`src/rtl/move_controller_if.sv`:
```
`default_nettype none
// ============================================================================
// Module   : move_controller_if
// Brief    : Click handshake and move-logic link of the chess move controller
// Revision : 1.0
// ============================================================================
interface move_controller_if;
    logic        click_valid;
    logic        click_ready;
    logic [5:0]  click_pos;
    logic [63:0] possible_moves;
    logic [4:0]  selected_figure;
    logic [5:0]  position;

    modport master (
        output click_valid,
        output click_pos,
        output possible_moves,
        input  click_ready,
        input  selected_figure,
        input  position
    );

    modport slave (
        input  click_valid,
        input  click_pos,
        input  possible_moves,
        output click_ready,
        output selected_figure,
        output position
    );
endinterface
`default_nettype wire

```
`src/rtl/move_controller.sv`:
```
`default_nettype none
// ============================================================================
// Module   : move_controller
// Brief    : Turn/selection FSM and sole owner of the chess board register
// Revision : 1.0
// ============================================================================
module move_controller #(
    parameter int unsigned EVAL_CYCLES = 1,
    parameter logic [2:0]  PROMO_TYPE  = 3'd5
) (
    input  wire logic              clk,
    input  wire logic              rst_n,
    input  wire logic              new_game,
    move_controller_if.slave       bus,
    output logic [7:0][7:0][3:0]   board,
    output logic [63:0]            move_mask,
    output logic                   turn,
    output logic                   move_done,
    output logic                   illegal,
    output logic [7:0]             move_count
);

    typedef enum logic [1:0] {
        ST_WAIT_SRC = 2'd0,
        ST_EVAL     = 2'd1,
        ST_WAIT_DST = 2'd2,
        ST_COMMIT   = 2'd3
    } state_t;

    localparam logic [3:0] EVAL_LOAD = 4'(EVAL_CYCLES - 1);

    state_t      state;
    logic [5:0]  src_pos;
    logic [3:0]  src_code;
    logic [5:0]  dst_pos;
    logic [3:0]  eval_cnt;
    logic [4:0]  sel_figure;
    logic [5:0]  sel_position;

    logic [63:0] own_mask;
    logic [3:0]  click_code;
    logic        click_own;
    logic        click_accept;
    logic        promote;
    logic [3:0]  commit_code;

    function automatic logic [7:0][7:0][3:0] initial_board();
        logic [7:0][7:0][3:0] b;
        logic [2:0]           back;
        b = '0;
        for (int c = 0; c < 8; c++) begin
            case (c)
                0, 7:    back = 3'd2;
                1, 6:    back = 3'd3;
                2, 5:    back = 3'd4;
                3:       back = 3'd5;
                default: back = 3'd6;
            endcase
            b[0][c] = {1'b0, back};
            b[1][c] = 4'h1;
            b[6][c] = 4'h9;
            b[7][c] = {1'b1, back};
        end
        return b;
    endfunction

    for (genvar i = 0; i < 64; i++) begin : g_own
        assign own_mask[i] = (board[i / 8][i % 8] != 4'd0) && (board[i / 8][i % 8][3] == turn);
    end

    assign click_code   = board[bus.click_pos[5:3]][bus.click_pos[2:0]];
    assign click_own    = own_mask[bus.click_pos];
    assign click_accept = bus.click_valid && bus.click_ready;

    // Pawns promote on the far rank of their own colour.
    assign promote     = (src_code[2:0] == 3'd1) &&
                         ((!src_code[3] && dst_pos[5:3] == 3'd7) || (src_code[3] && dst_pos[5:3] == 3'd0));
    assign commit_code = promote ? {src_code[3], PROMO_TYPE} : src_code;

    assign bus.click_ready     = (state == ST_WAIT_SRC) || (state == ST_WAIT_DST);
    assign bus.selected_figure = sel_figure;
    assign bus.position        = sel_position;

    always_ff @(posedge clk or negedge rst_n) begin
        if (!rst_n) begin
            state        <= ST_WAIT_SRC;
            board        <= initial_board();
            turn         <= 1'b0;
            move_count   <= 8'd0;
            move_mask    <= 64'd0;
            move_done    <= 1'b0;
            illegal      <= 1'b0;
            src_pos      <= 6'd0;
            src_code     <= 4'd0;
            dst_pos      <= 6'd0;
            eval_cnt     <= 4'd0;
            sel_figure   <= 5'd0;
            sel_position <= 6'd0;
        end else begin
            move_done <= 1'b0;
            illegal   <= 1'b0;
            if (new_game) begin
                state        <= ST_WAIT_SRC;
                board        <= initial_board();
                turn         <= 1'b0;
                move_count   <= 8'd0;
                move_mask    <= 64'd0;
                sel_figure   <= 5'd0;
                sel_position <= 6'd0;
            end else begin
                case (state)
                    ST_WAIT_SRC: begin
                        if (click_accept) begin
                            if (click_own) begin
                                src_pos      <= bus.click_pos;
                                src_code     <= click_code;
                                sel_figure   <= {1'b0, click_code};
                                sel_position <= bus.click_pos;
                                eval_cnt     <= EVAL_LOAD;
                                state        <= ST_EVAL;
                            end else begin
                                illegal <= 1'b1;
                            end
                        end
                    end
                    ST_EVAL: begin
                        if (eval_cnt == 4'd0) begin
                            move_mask <= bus.possible_moves & ~own_mask;
                            state     <= ST_WAIT_DST;
                        end else begin
                            eval_cnt <= eval_cnt - 4'd1;
                        end
                    end
                    ST_WAIT_DST: begin
                        if (click_accept) begin
                            if (bus.click_pos == src_pos) begin
                                move_mask    <= 64'd0;
                                sel_figure   <= 5'd0;
                                sel_position <= 6'd0;
                                state        <= ST_WAIT_SRC;
                            end else if (click_own) begin
                                src_pos      <= bus.click_pos;
                                src_code     <= click_code;
                                sel_figure   <= {1'b0, click_code};
                                sel_position <= bus.click_pos;
                                eval_cnt     <= EVAL_LOAD;
                                move_mask    <= 64'd0;
                                state        <= ST_EVAL;
                            end else if (move_mask[bus.click_pos]) begin
                                dst_pos   <= bus.click_pos;
                                move_mask <= 64'd0;
                                state     <= ST_COMMIT;
                            end else begin
                                illegal <= 1'b1;
                            end
                        end
                    end
                    ST_COMMIT: begin
                        // Source clear and destination write land on the same edge.
                        board[dst_pos[5:3]][dst_pos[2:0]] <= commit_code;
                        board[src_pos[5:3]][src_pos[2:0]] <= 4'd0;
                        turn         <= ~turn;
                        move_count   <= move_count + 8'd1;
                        sel_figure   <= 5'd0;
                        sel_position <= 6'd0;
                        move_done    <= 1'b1;
                        state        <= ST_WAIT_SRC;
                    end
                    default: state <= ST_WAIT_SRC;
                endcase
            end
        end
    end

endmodule
`default_nettype wire

```
`src/flat_wrapper.sv`:
```
// flat-port wrapper written by rule: the top's interface ports become plain ports
module move_controller_flat 
#(
    parameter int unsigned EVAL_CYCLES = 1,
    parameter logic [2:0]  PROMO_TYPE  = 3'd5
)
  (clk, rst_n, new_game, board, move_mask, turn, move_done, illegal, move_count, bus_click_valid, bus_click_pos, bus_possible_moves, bus_click_ready, bus_selected_figure, bus_position);
  move_controller_if bus_i ();
  input  wire logic clk;
  input  wire logic rst_n;
  input  wire logic new_game;
  output logic [7:0][7:0][3:0] board;
  output logic [63:0] move_mask;
  output logic turn;
  output logic move_done;
  output logic illegal;
  output logic [7:0] move_count;
  input wire logic [$bits(bus_i.click_valid)-1:0] bus_click_valid;
  input wire logic [$bits(bus_i.click_pos)-1:0] bus_click_pos;
  input wire logic [$bits(bus_i.possible_moves)-1:0] bus_possible_moves;
  output wire logic [$bits(bus_i.click_ready)-1:0] bus_click_ready;
  output wire logic [$bits(bus_i.selected_figure)-1:0] bus_selected_figure;
  output wire logic [$bits(bus_i.position)-1:0] bus_position;
  assign bus_i.click_valid = bus_click_valid;
  assign bus_i.click_pos = bus_click_pos;
  assign bus_i.possible_moves = bus_possible_moves;
  assign bus_click_ready = bus_i.click_ready;
  assign bus_selected_figure = bus_i.selected_figure;
  assign bus_position = bus_i.position;
  move_controller #(.EVAL_CYCLES(EVAL_CYCLES), .PROMO_TYPE(PROMO_TYPE)) u_core (.clk(clk), .rst_n(rst_n), .new_game(new_game), .bus(bus_i), .board(board), .move_mask(move_mask), .turn(turn), .move_done(move_done), .illegal(illegal), .move_count(move_count));
endmodule
```
`config.mk`:
```
export PLATFORM = asap7
export DESIGN_NAME = move_controller_flat
export DESIGN_NICKNAME = d
export VERILOG_FILES = /design/src/rtl/move_controller_if.sv /design/src/rtl/move_controller.sv /design/src/flat_wrapper.sv
export SDC_FILE = /design/constraint.sdc
export NUM_CORES = 1
export LEC_CHECK = 0
export ABC_CLOCK_PERIOD_IN_PS = 490
export BUFFER_PORTS_ARGS = -buffer_cell BUFx4_ASAP7_75t_R
export CELL_PAD_IN_SITES_DETAIL_PLACEMENT = 0
export CELL_PAD_IN_SITES_GLOBAL_PLACEMENT = 2
export CORE_MARGIN = 0.5
export CORE_UTILIZATION = 39
export CORNER = TC
export CTS_BUF_LIST = BUFx4_ASAP7_75t_R BUFx8_ASAP7_75t_R
export DETAILED_ROUTE_END_ITERATION = 12
export GPL_TIMING_DRIVEN = 0
export PLACE_DENSITY = 0.85
export SKIP_CTS_REPAIR_TIMING = 1
export SLEW_MARGIN = 30
export SYNTH_ARGS = -nofsm -noshare
export SYNTH_HDL_FRONTEND = slang
export SYNTH_SLANG_ARGS = --single-unit
```
`constraint.sdc`:
```
# times in ps, capacitances in fF
create_clock -name clk -period 490 [get_ports clk]
set_input_delay 98 -clock clk [delete_from_list [all_inputs] [get_ports clk]]
set_output_delay 98 -clock clk [all_outputs]
set_load 2 [all_outputs]
```
# Word level (Yosys, flattened, before mapping)
# Cells that the tools add are included.
[classes]
n_addsub = 2
mul = 0
n_div = 0
order_cmp = 11
eq_ne = 79
shift = 0
n_mux = 78
n_bitwise = 8
reduce_logical = 153
[ops]
columns = ["operator", "count"]
rows = [
  ["2-to-1 mux 256 bit", 2],
  ["2-to-1 mux 64 bit", 6],
  ["nonzero test 4 bit", 65],
  ["bitwise AND 256 bit", 1],
  ["bitwise mux 256 bit", 1],
  ["NOT 256 bit", 1],
  ["demux 32 bit (select 3 bit)", 2],
  ["one-hot mux 64 bit (2 select lines)", 1],
  ["binary-select mux 32 bit (select 3 bit)", 1],
  ["2-to-1 mux 32 bit", 3],
  ["logical AND 1 bit", 72],
  ["bitwise AND 64 bit", 1],
  ["equality test 1 bit", 64],
  ["NOT 64 bit", 1],
  ["2-to-1 mux 6 bit", 9],
  ["2-to-1 mux 4 bit", 12],
  ["2-to-1 mux 5 bit", 5],
  ["demux 4 bit (select 3 bit)", 2],
  ["less-than comparator 3 x 4 -> 1 bit, second input constant", 6],
  ["one-hot mux 6 bit (3 select lines)", 1],
  ["2-to-1 mux 2 bit", 8],
  ["2-to-1 mux 8 bit", 2],
  ["one-hot mux 5 bit (3 select lines)", 1],
  ["2-to-1 mux 1 bit", 13],
  ["33 further kinds", 51],
]
[word_totals]
regBits = 364
latch_bits = 0
ramBits = 0
mem_bits_ro = 0
inputBits = 74
output_inout_bits = 343
word_cells = 407
mem_count = 0

# Logic depth before layout (Yosys ltp)
# Gate-level depths: netlist of the first run.
[depth]
depth_word = 10
ltp_mapped = 14
depth_no_buf = 9

# Worst setup path before layout of the first run
# No wires, ideal clock.
[synth_timing]
path_type = "input to register"
startpoint = "input port bus_click_pos[0]"
endpoint = "register u_core.move_mask[43]"
setup_ps = 18.8
t_arrival_ps = 428.0
required_time_ps = 471.2
setup_slack_ps = 43.2
path_stages = 12
path_buffers = 4
cell_sequence = "BUFx3 > INVx1 > BUFx2 > AND2x2 > AO21x1 > OA31x2 > AO31x2 > AND5x2 > AO31x2 > BUFx3 > BUFx6f > OA21x2"
[synth_via]
elab_chain_cells = 7
word_cells_on_any_way = 12
classes_between = "eq/ne (2); mux (9); reduce/logical (1)"
[synth_rtl]
columns = ["item", "line_no", "rtl"]
rows = [
  ["from (decl)", "flat_wrapper.sv:19", "input wire logic [$bits(bus_i.click_pos)-1:0] bus_click_pos;"],
  ["binary-select mux 1 bit (select 6 bit)", "move_controller.sv:72", "assign click_own = own_mask[bus.click_pos];"],
  ["2-to-1 mux 1 bit (not written as such)", "move_controller.sv:72", ""],
  ["2-to-1 mux 64 bit", "move_controller.sv:141", "end else if (click_own) begin"],
  ["2-to-1 mux 64 bit", "move_controller.sv:136", "if (bus.click_pos == src_pos) begin"],
  ["2-to-1 mux 64 bit", "move_controller.sv:135", "if (click_accept) begin"],
  ["one-hot mux 64 bit (2 select lines)", "move_controller.sv:111", "case (state)"],
  ["2-to-1 mux 64 bit", "move_controller.sv:102", "if (new_game) begin"],
  ["to (signal assigned)", "move_controller.sv:128", "move_mask <= bus.possible_moves & ~own_mask;"],
  ["to (decl)", "move_controller.sv:16", "output logic [63:0] move_mask,"],
]
# Parallel ways exist; a longest one is shown, timed or not. The select of a mux whose other input is x is not followed.
# A chain may end at the register's enable or synchronous reset.

# Worst setup path after layout of the first run
[layout_timing]
startpoint = "register u_core.turn"
endpoint = "register u_core.sel_figure[3] (netlist: u_core.bus.selected_figure[3])"
[layout_via]
elab_chain_cells = 9
word_cells_on_any_way = 136
classes_between = "eq/ne (64); mux (8); reduce/logical (64)"
[layout_rtl]
columns = ["item", "line_no", "rtl"]
rows = [
  ["from (decl)", "move_controller.sv:17", "output logic turn,"],
  ["from (signal assigned)", "move_controller.sv:162", "turn <= ~turn;"],
  ["equality test 1 bit", "move_controller.sv:68", "assign own_mask[i] = (board[i / 8][i % 8] != 4'd0) && (board[i / 8][i % 8][3] == turn);"],
  ["logical AND 1 bit", "move_controller.sv:68", ""],
  ["binary-select mux 1 bit (select 6 bit) *", "move_controller.sv:72", ""],
  ["2-to-1 mux 1 bit (not written as such) *", "move_controller.sv:72", ""],
  ["2-to-1 mux 5 bit *", "--", ""],
  ["2-to-1 mux 5 bit (2 in a row)", "--", ""],
  ["one-hot mux 5 bit (3 select lines) *", "--", ""],
  ["2-to-1 mux 5 bit *", "--", ""],
  ["to (signal assigned)", "move_controller.sv:117", "sel_figure <= {1'b0, click_code};"],
  ["to (signal assigned)", "move_controller.sv:144", "sel_figure <= {1'b0, click_code};"],
  ["to (decl)", "move_controller.sv:37", "logic [4:0] sel_figure;"],
]
# Mark *: on every way between the ends. The rest lies on a longest branch, timed or not. The select of a mux whose other input is x is not followed.

==> impl_metrics.py, run 1 <==
metrics = {
    "setup_path": {
        "r2r_end": "u_core.bus.selected_figure[3]",
        "r2r_slack_ps": 2,
        "crit_start": "u_core.turn",
        "rr_startpoint": "u_core.turn",
        "critical_path_class": "flip-flop to flip-flop",
        "critPathRequiredTime_ps": 563,
        "worstPathMaxFanout": 10,
        "r2r_cells": 14,
        "cp.arrival_ps": 561,
        "endpoint_kind": "flip-flop",
        "cp-start-kind": "flip-flop",
    },
    "cells_and_area": {
        "nets": 3773,
        "syn_to_final_growth_pct": 22.6,
        "finalCoreUtilization_pct": 48.5,
        "drive_above_1_share_pct": 38.7,
        "fill_cells": 5112,
        "diodes": 0,
    },
    "route": {
        "firstDrtPassIters": 6,
        "wirelength_um": 16900,
        "drc_errors": 0,
        "post_drt_wl_per_cell_um": 4.21,
        "vias": 35600,
        "vias_per_cell": 8.86,
        "antenna_left": 0,
        "drt-initial-drc-count": 1070,
    },
    "sta": {
        "period_share_pct": 99.6,
        "setup_viol": 0,
        "finClkSkew_ps": 8.21,
        "slew_violations": 0,
        "rsz0062_at_grt": "yes",
        "worstMarginPinSlew_ps": 198,
        "clock.fmax_ghz": 2.05,
        "hold_slack_ps": 21.3,
        "hold_violations": 0,
        "finalWorstSetupSlack_ps": 1.96,
        "post-route-min-period_ps": 488,
        "max_slew_margin_pct": 38.1,
    },
    "global_routing": {
        "grt_overflow_total": 0,
        "track_usage_pct": 19.6,
        "grt_max_degree": 93,
        "first_global_vias": 29100,
        "grt_first_pass_wirelength_um": 22100,
    },
    "synth": {
        "syn-mean-instance-area_um2": 0.127,
        "synth_comb_area_leader": "compound AO/OA/AOI/OAI gates",
        "netlist_instances": 2867,
        "async_flop_share_pct": 100,
        "synthAdderAreaFrac_pct": 0,
        "ys_seq_area_share_pct": 37.9,
        "ys.flop_type": "DFFASRHQNx1",
        "yosysWarningCount": 1,
        "synthSimpleGateAreaFrac_pct": 22.7,
        "ys_ff_latch": 364,
        "ys_types": 37,
        "synth_compound_area_share_pct": 26.6,
        "syn_area_um2": 364,
        "synth_xor_area_share_pct": 2.38,
    },
    "placement": {
        "port-buffer-count": 412,
        "hpwl_um": 13600,
        "place.gp.congestion": 0.679,
        "place_ws_ps": -73.3,
    },
    "pwr": {
        "p_total_mw": 3.51,
        "p_int_mw": 2.03,
        "netSwitchingFraction_pct": 42.0,
        "power.switching_mw": 1.47,
        "powerDensity_nw_per_um2": 7860,
        "ir_drop_uv": 3210,
        "p_comb_share_pct": 49.5,
        "p_leak_nw": 392,
        "seqPwrFrac_pct": 26.1,
        "p_clk_share_pct": 24.4,
    },
    "hold_path": {
        "worstHoldPathType": "input port to asynchronous set/reset pin",
    },
    "clocking": {
        "worstSkewPairLatency_ps": 93,
        "clockRootBuffer": "BUFx8",
        "clk_pin_slew_ps": 14,
        "cts.sinks": 364,
        "cts-buffers-inserted": 48,
        "htreeDepth": 2,
        "cts_tree": "built",
        "clockBufferDepth": 3,
    },
    "die": {
        "core_um2": 921,
        "ios": 417,
        "fp.dieH_um": 31.5,
        "initial_core_util_pct": 39.5,
        "fp.dieW_um": 31.5,
        "rows": 112,
        "die_area_um2": 995,
    },
    "status": {
        "status": "completed",
    },
    "run": {
        "drv_cap": 0,
    },
}
## cell families after synthesis
| group | after synthesis |
|---|---|
| other | 1 |
| XOR/XNOR | 54 |
| AND/OR/NAND/NOR | 927 |
| flip-flops | 364 |
| buffers and inverters | 661 |
| AO/OA/AOI/OAI | 860 |
## registers in the layout, indices dropped and copies added, names as in the netlist, 2 cells and up
name	count
u_core.bus.selected_figure	5
u_core.eval_cnt	4
u_core.dst_pos	6
u_core.move_mask	64
u_core.bus.position	6
u_core.src_pos	6
u_core.state	2
u_core.move_count	8
u_core.board	256
u_core.src_code	4
## synth_stat cells, types with 7 or more instances
cell type,count,area (um2)
NAND2x1,402,35.2
NOR2x1,65,5.69
AO221x1,44,6.42
OAI21x1,8,0.933
OR3x1,164,14.3
DFFASRHQNx1,364,138
AND4x1,72,7.35
BUFx2,199,14.5
AOI211x1,15,2.62
AOI21x1,19,2.22
INVx1,425,18.6
AO21x1,190,16.6
AND3x1,126,11.0
BUFx6f,12,1.75
OA21x2,156,15.9
OR2x2,41,3.59
AO22x1,7,0.919
BUFx4f,7,0.816
OA33x2,14,2.04
XOR2x2,45,7.22
OAI22x1,22,3.21
XNOR2x2,9,1.44
BUFx3,12,1.05
OA211x2,369,43.0
AND2x2,51,4.46
## area by class of cell
type	count	area [um2]	share of cell area, %
buffer	235	19.7	4.40
clock buffer	83	13.1	2.94
clock inverter	5	0.612	0.137
inverter	426	18.7	4.19
multi-input combinational	1841	188	42.1
sequential	364	138	30.9
tap	281	8.19	1.84
tie	364	15.9	3.57
timing repair buffer	419	44.2	9.90
## per-layer routing
metal | global-route usage [%] | vias up | wire length [um]
M1 | - | 11200 | -
M3 | 38.8 | 4141 | 7880
M5 | 5.47 | 27 | 778
M7 | 0.0278 | - | 2
M4 | 9.94 | 654 | 2880
M6 | 0.114 | 2 | 22
M2 | 42.0 | 19600 | 5350
## worst max-delay path by stage
stage | to | slack [ps] | cells after the start
CTS | u_core.move_mask[24] | -20 | 12
global placement | u_core.board[211] | -144 | 1
finish | u_core.bus.selected_figure[3] | 2 | 14
detailed placement | u_core.move_mask[25] | -73 | 13
global route | u_core.move_mask[24] | -0.9 | 12
floorplan | u_core.move_mask[43] | 43 | 12
## cells in the final DEF, fill, tap and decap left out, types with 9 or more instances in the layout
cell type and instances:
BUFx3 12, OA33x2 14, AO21x1 190, BUFx4 430, TIEHIx1 364, DFFASRHQNx1 364
XOR2x2 45, OA211x2 369, NAND2x1 402, AO221x1 44, AOI21x1 19, BUFx2 199
BUFx8 64, OR3x1 164, BUFx6f 11, AND2x2 51, BUFx4f 10, OR2x2 41
XNOR2x2 9, AND3x1 126, OAI22x1 22, OA21x2 156, AND4x1 67, INVx1 424
NOR2x1 65, AOI211x1 15
## power groups by stage
stage               clock (mW)  combinational, mW  sequential (mW)
finish                   0.857               1.73            0.915
global route             0.884               1.76            0.921
CTS                      0.850               1.69            0.913
detailed placement           0               1.69            0.927
global placement             0               1.67            0.928
floorplan                    0               1.19            0.905
## critical path, stage by stage (launching register included)
cell,delay (ps)
DFFASRHQNx1,60
BUFx6f,28
BUFx3,34
AND4x1,35
OA21x2,31
OA33x2,40
AO21x1,21
AND2x2,25
AND5x2,36
BUFx3,29
AO21x1,28
BUFx4f,28
BUFx6f,26
NOR2x1,12
OA21x2,23
## stage by stage
step           cells  cell area, um2  TNS [ps]
6_report        4018             446         0
3_3_place_gp    3923             430    -12670
2_1_floorplan   3230             380         0
5_1_grt         4018             446     -1.99
4_1_cts         4015             446      -792
3_5_place_dp    3927             432     -4443
No activity file was read; power rests on OpenSTA's default activity.
==> run 2: changes to the inputs <==
- PLACE_DENSITY: 0.85 -> 0.91
==> impl_metrics.py, run 2 (synthesized netlist as in run 1, its figures left out) <==
metrics = {
    "clocking": {
        "cts_tree": "built",
        "clockRootBuffer": "BUFx8",
        "cts-buffers-inserted": 46,
        "clk_pin_slew_ps": 17,
        "cts.sinks": 364,
        "clockBufferDepth": 3,
        "worstSkewPairLatency_ps": 92,
        "htreeDepth": 2,
    },
    "setup_path": {
        "endpoint_kind": "flip-flop",
        "cp.arrival_ps": 558,
        "crit_start": "u_core.turn",
        "cp-start-kind": "flip-flop",
        "critical_path_class": "flip-flop to flip-flop",
        "r2r_cells": 14,
        "crit_end": "u_core.bus.selected_figure[2]",
        "critPathRequiredTime_ps": 561,
        "worstPathMaxFanout": 10,
        "r2r_slack_ps": 3,
        "r2r_end": "u_core.bus.selected_figure[2]",
        "rr_startpoint": "u_core.turn",
    },
    "route": {
        "wl_m2_um": 5110,
        "vias_per_cell": 8.74,
        "drc_errors": 0,
        "vias": 35000,
        "antenna_left": 0,
        "post_drt_wl_per_cell_um": 4.08,
        "wl_m4_um": 3010,
        "drt-initial-drc-count": 1076,
        "dr_wl_m3_um": 7600,
        "firstDrtPassIters": 5,
        "wirelength_um": 16400,
    },
    "cells_and_area": {
        "nets": 3771,
        "top_regs": "u_core.board x256, u_core.move_mask x64, u_core.move_count x8",
        "diodes": 0,
        "syn_to_final_growth_pct": 22.1,
        "largest_reg_flops": 256,
        "layout.cells.non_filler": 4009,
        "layout_common_cells": "428 x BUFx4, 424 x INVx1, 402 x NAND2x1",
        "drive_above_1_share_pct": 38.7,
        "regMostFlops": "u_core.board",
        "final_cell_area_um2": 444,
        "finalCoreUtilization_pct": 48.2,
        "final_common_cell": "BUFx4",
    },
    "hold_path": {
        "worstHoldPathType": "input port to asynchronous set/reset pin",
    },
    "sta": {
        "period_share_pct": 99.5,
        "clock.fmax_ghz": 2.05,
        "finalWorstSetupSlack_ps": 2.63,
        "max_slew_margin_pct": 18.5,
        "worstMarginPinSlew_ps": 261,
        "setup_viol": 0,
        "slew_violations": 0,
        "fin_setup_tns_ps": 0,
        "finClkSkew_ps": 8.76,
        "post-route-min-period_ps": 487,
        "hold_violations": 0,
        "rsz0062_at_grt": "yes",
    },
    "global_routing": {
        "grt_overflow_total": 0,
        "m4_usage_pct": 10.5,
        "track_usage_pct": 18.8,
        "grt_busiest_layer": "M2",
        "m3_usage_pct": 37.0,
        "grt_use_m2_pct": 40.7,
        "grt_first_pass_wirelength_um": 21200,
        "first_global_vias": 27900,
        "grt_max_degree": 92,
    },
    "die": {
        "rows": 112,
        "ios": 417,
        "fp.dieH_um": 31.5,
        "initial_core_util_pct": 39.5,
        "core_um2": 921,
        "die_area_um2": 995,
        "fp.dieW_um": 31.5,
    },
    "placement": {
        "placed_area_um2": 432,
        "hpwl_um": 13100,
        "port-buffer-count": 412,
        "place.gp.congestion": 0.682,
        "dpl.cell_count": 3927,
        "place_ws_ps": -64.8,
    },
    "run": {
        "drv_cap": 0,
    },
    "pwr": {
        "netSwitchingFraction_pct": 42.4,
        "power.switching_mw": 1.45,
        "p_clk_share_pct": 22.9,
        "powerDensity_nw_per_um2": 7670,
        "p_leak_nw": 389,
        "p_comb_share_pct": 50.2,
        "seqPwrFrac_pct": 26.9,
        "p_int_mw": 1.96,
        "ir_drop_uv": 3110,
    },
    "status": {
        "status": "completed",
    },
}
-- run 2: cell count changes in the layout (fill, tap and decap cells not counted) --
cell and change:
INVx4 +1, BUFx6f +1, BUFx4 -2, CKINVDCx5p33 -1, BUFx12f -1, BUFx8 -9, INVx2 +3, BUFx3 +1
AND4x2 +4, AND4x1 -4, BUFx2 -1, INVx3 -1
-- run 2: worst min-delay path by stage --
stage / start / slack (ps) / end
4_1_cts: rst_n / 6 / u_core.bus.selected_figure[4]
3_3_place_gp: u_core.board[178] / 62 / u_core.board[178]
5_1_grt: rst_n / 6 / u_core.bus.selected_figure[4]
3_5_place_dp: u_core.bus.position[5] / 62 / u_core.bus.position[5]
6_report: rst_n / 8 / u_core.bus.selected_figure[4]
2_1_floorplan: u_core.bus.position[5] / 55 / u_core.bus.position[5]
-- run 2: metal layers --
| layer | vias up | share of wire [%] |
|---|---|---|
| M4 | 555 | 18 |
| M5 | 26 | 3.7 |
| M7 | - | 0 |
| M6 | 0 | 0.12 |
| M3 | 3971 | 46 |
| M2 | 19300 | 31 |
| M1 | 11100 | - |
-- run 2: power by group through the flow --
stage	Combinational [mW]	Clock, mW	Sequential [mW]
finish	1.71	0.781	0.915
floorplan	1.19	0	0.905
global placement	1.66	0	0.929
CTS	1.67	0.775	0.913
detailed placement	1.67	0	0.927
global route	1.74	0.805	0.921
-- run 2: area by class of cell --
class / instances / area (um2)
fill: 5223 / 477
multi-input combinational: 1841 / 188
sequential: 364 / 138
timing repair buffer: 419 / 44.2
buffer: 235 / 19.5
inverter: 426 / 18.7
tie: 364 / 15.9
clock buffer: 72 / 11.4
tap: 281 / 8.19
clock inverter: 7 / 0.496
-- run 2: worst max-delay path, stage by stage (launching register included) --
cell and delay (ps):
DFFASRHQNx1 61, BUFx6f 29, BUFx6f 27, AND4x1 32
OA21x2 30, OA33x2 39, OA31x2 28, AO21x1 27
AND5x2 34, BUFx3 27, AO21x1 29, BUFx4f 30
BUFx6f 26, NOR2x1 12, OA21x2 23
-- run 2: metrics by stage --
stage	hold slack, ps	power (mW)
final	8.03	3.41
after global routing	5.75	3.47
after CTS	6.30	3.36
after detailed placement	61.6	2.60
after global placement	61.6	2.59
after floorplan	55.4	2.09
==> run 3: changes to the inputs <==
- CORE_UTILIZATION: 39 -> 35
- PLACE_DENSITY: 0.91 -> 0.83
==> impl_metrics.py, run 3 (synthesized netlist as in run 1, its figures left out) <==
metrics = {
    "route": {
        "post_drt_wl_per_cell_um": 4.23,
        "drt-initial-drc-count": 1206,
        "vias": 35200,
        "wirelength_um": 17100,
        "drc_errors": 0,
        "vias_per_cell": 8.72,
        "antenna_left": 0,
        "firstDrtPassIters": 5,
    },
    "cells_and_area": {
        "layout.cells.non_filler": 4035,
        "top_regs": "u_core.board x256, u_core.move_mask x64, u_core.move_count x8",
        "final_common_cell": "BUFx4",
        "drive_above_1_share_pct": 38.8,
        "layout_common_cells": "428 x BUFx4, 424 x INVx1, 402 x NAND2x1",
        "seqCellArea_um2": 138,
        "multiInputGateArea_um2": 188,
        "final_cell_area_um2": 447,
        "diodes": 0,
        "fill_cells": 5729,
        "syn_to_final_growth_pct": 22.8,
        "regMostFlops": "u_core.board",
        "largest_reg_flops": 256,
        "nets": 3773,
    },
    "pwr": {
        "powerDensity_nw_per_um2": 7840,
        "p_leak_nw": 392,
        "ir_drop_uv": 3410,
    },
    "sta": {
        "post-route-min-period_ps": 493,
        "worstMarginPinSlew_ps": 212,
        "period_share_pct": 101,
        "clock.fmax_ghz": 2.03,
        "rsz0062_at_grt": "yes",
        "max_slew_margin_pct": 33.8,
        "fin_setup_tns_ps": -17.7,
        "finClkSkew_ps": 8.50,
        "hold_violations": 0,
        "setup_viol": 7,
        "finalWorstSetupSlack_ps": -3.30,
        "slew_violations": 0,
    },
    "die": {
        "core_um2": 1030,
        "fp.dieW_um": 33.2,
        "fp.dieH_um": 33.2,
        "die_area_um2": 1110,
        "ios": 417,
        "rows": 119,
        "initial_core_util_pct": 35.2,
    },
    "global_routing": {
        "first_global_vias": 28000,
        "grt_first_pass_wirelength_um": 22100,
        "grt_overflow_total": 0,
        "track_usage_pct": 17.8,
        "grt_max_degree": 90,
    },
    "setup_path": {
        "endpoint_kind": "flip-flop",
        "worstPathMaxFanout": 10,
        "cp.arrival_ps": 566,
        "critPathRequiredTime_ps": 562,
        "cp-start-kind": "flip-flop",
        "critical_path_class": "flip-flop to flip-flop",
    },
    "clocking": {
        "cts.sinks": 364,
        "htreeDepth": 2,
        "clockRootBuffer": "BUFx8",
        "clk_pin_slew_ps": 16,
        "worstSkewPairLatency_ps": 94,
        "cts-buffers-inserted": 48,
        "clockBufferDepth": 3,
        "cts_tree": "built",
    },
    "status": {
        "violations": "setup timing",
        "status": "finished, violations left",
    },
    "placement": {
        "placed_area_um2": 433,
        "hpwl_um": 13700,
        "place.gp.congestion": 0.697,
        "dpl.cell_count": 3945,
        "port-buffer-count": 412,
    },
    "hold_path": {
        "worstHoldPathType": "input port to asynchronous set/reset pin",
    },
    "run": {
        "drv_cap": 0,
    },
}
==> run 3: critical path: stages (launching register included) <==
cell and delay, ps:
DFFASRHQNx1 59, BUFx6f 27, BUFx6f 27, AND4x2 48
OA21x2 27, OA33x2 25, OA31x2 28, AO21x1 26
AND5x2 56, AO31x2 43, BUFx12f 30, BUFx6f 26
OA21x2 25
==> run 3: through the flow <==
step	setup WS [ps]	power [mW]	hold slack, ps	util (%)
floorplan	43.2	2.09	55.4	-
global placement	-157	2.61	60.3	41.6
detailed placement	-77.1	2.61	59.8	41.9
CTS	-22.7	3.45	25.8	43.2
finish	-3.30	3.51	29.2	43.2
global route	-2.52	3.57	25.0	43.2
==> run 3: area by class of cell <==
class / count / area share (%)
Clock buffer: 81 / 2.89
Tap cell: 298 / 1.94
Clock inverter: 7 / 0.108
Timing Repair Buffer: 419 / 9.97
Sequential cell: 364 / 30.9
Multi-Input combinational cell: 1841 / 42.0
Tie cell: 364 / 3.56
Buffer: 235 / 4.42
Inverter: 426 / 4.18
==> run 3: worst paths after layout <==
path / cells after the start / start / end / slack (ps)
worst max register to register: 12 / u_core.turn / u_core.move_mask[25] / -3
max in group asynchronous: 4 / rst_n / u_core.board[211] / 239
worst max-delay path: 12 / u_core.turn / u_core.move_mask[25] / -3
worst min-delay path: 2 / rst_n / u_core.move_count[6] / 29
worst min register to register: 1 / u_core.bus.position[5] / u_core.bus.position[5] / 59
min in group clk: 3 / bus_possible_moves[20] / u_core.move_mask[20] / 50
==> run 3: power by group <==
group	switching, mW	internal [mW]	leakage [nW]
registers	0.117	0.799	57.9
clock network	0.351	0.504	17.8
logic	1.01	0.728	317
total	1.47	2.03	392
==> run 3: per-layer routing <==
| layer | wire [um] | up-vias | GRT usage (%) | part of all wire, % |
|---|---|---|---|---|
| M1 | - | 11200 | - | - |
| M2 | 5830 | 19700 | 40.0 | 34 |
| M3 | 7800 | 3801 | 34.4 | 46 |
| M4 | 2850 | 527 | 9.30 | 17 |
| M5 | 584 | 15 | 3.69 | 3.4 |
| M6 | 12 | 3 | 0.00566 | 0.070 |
| M7 | 5 | - | 0.0451 | 0.029 |
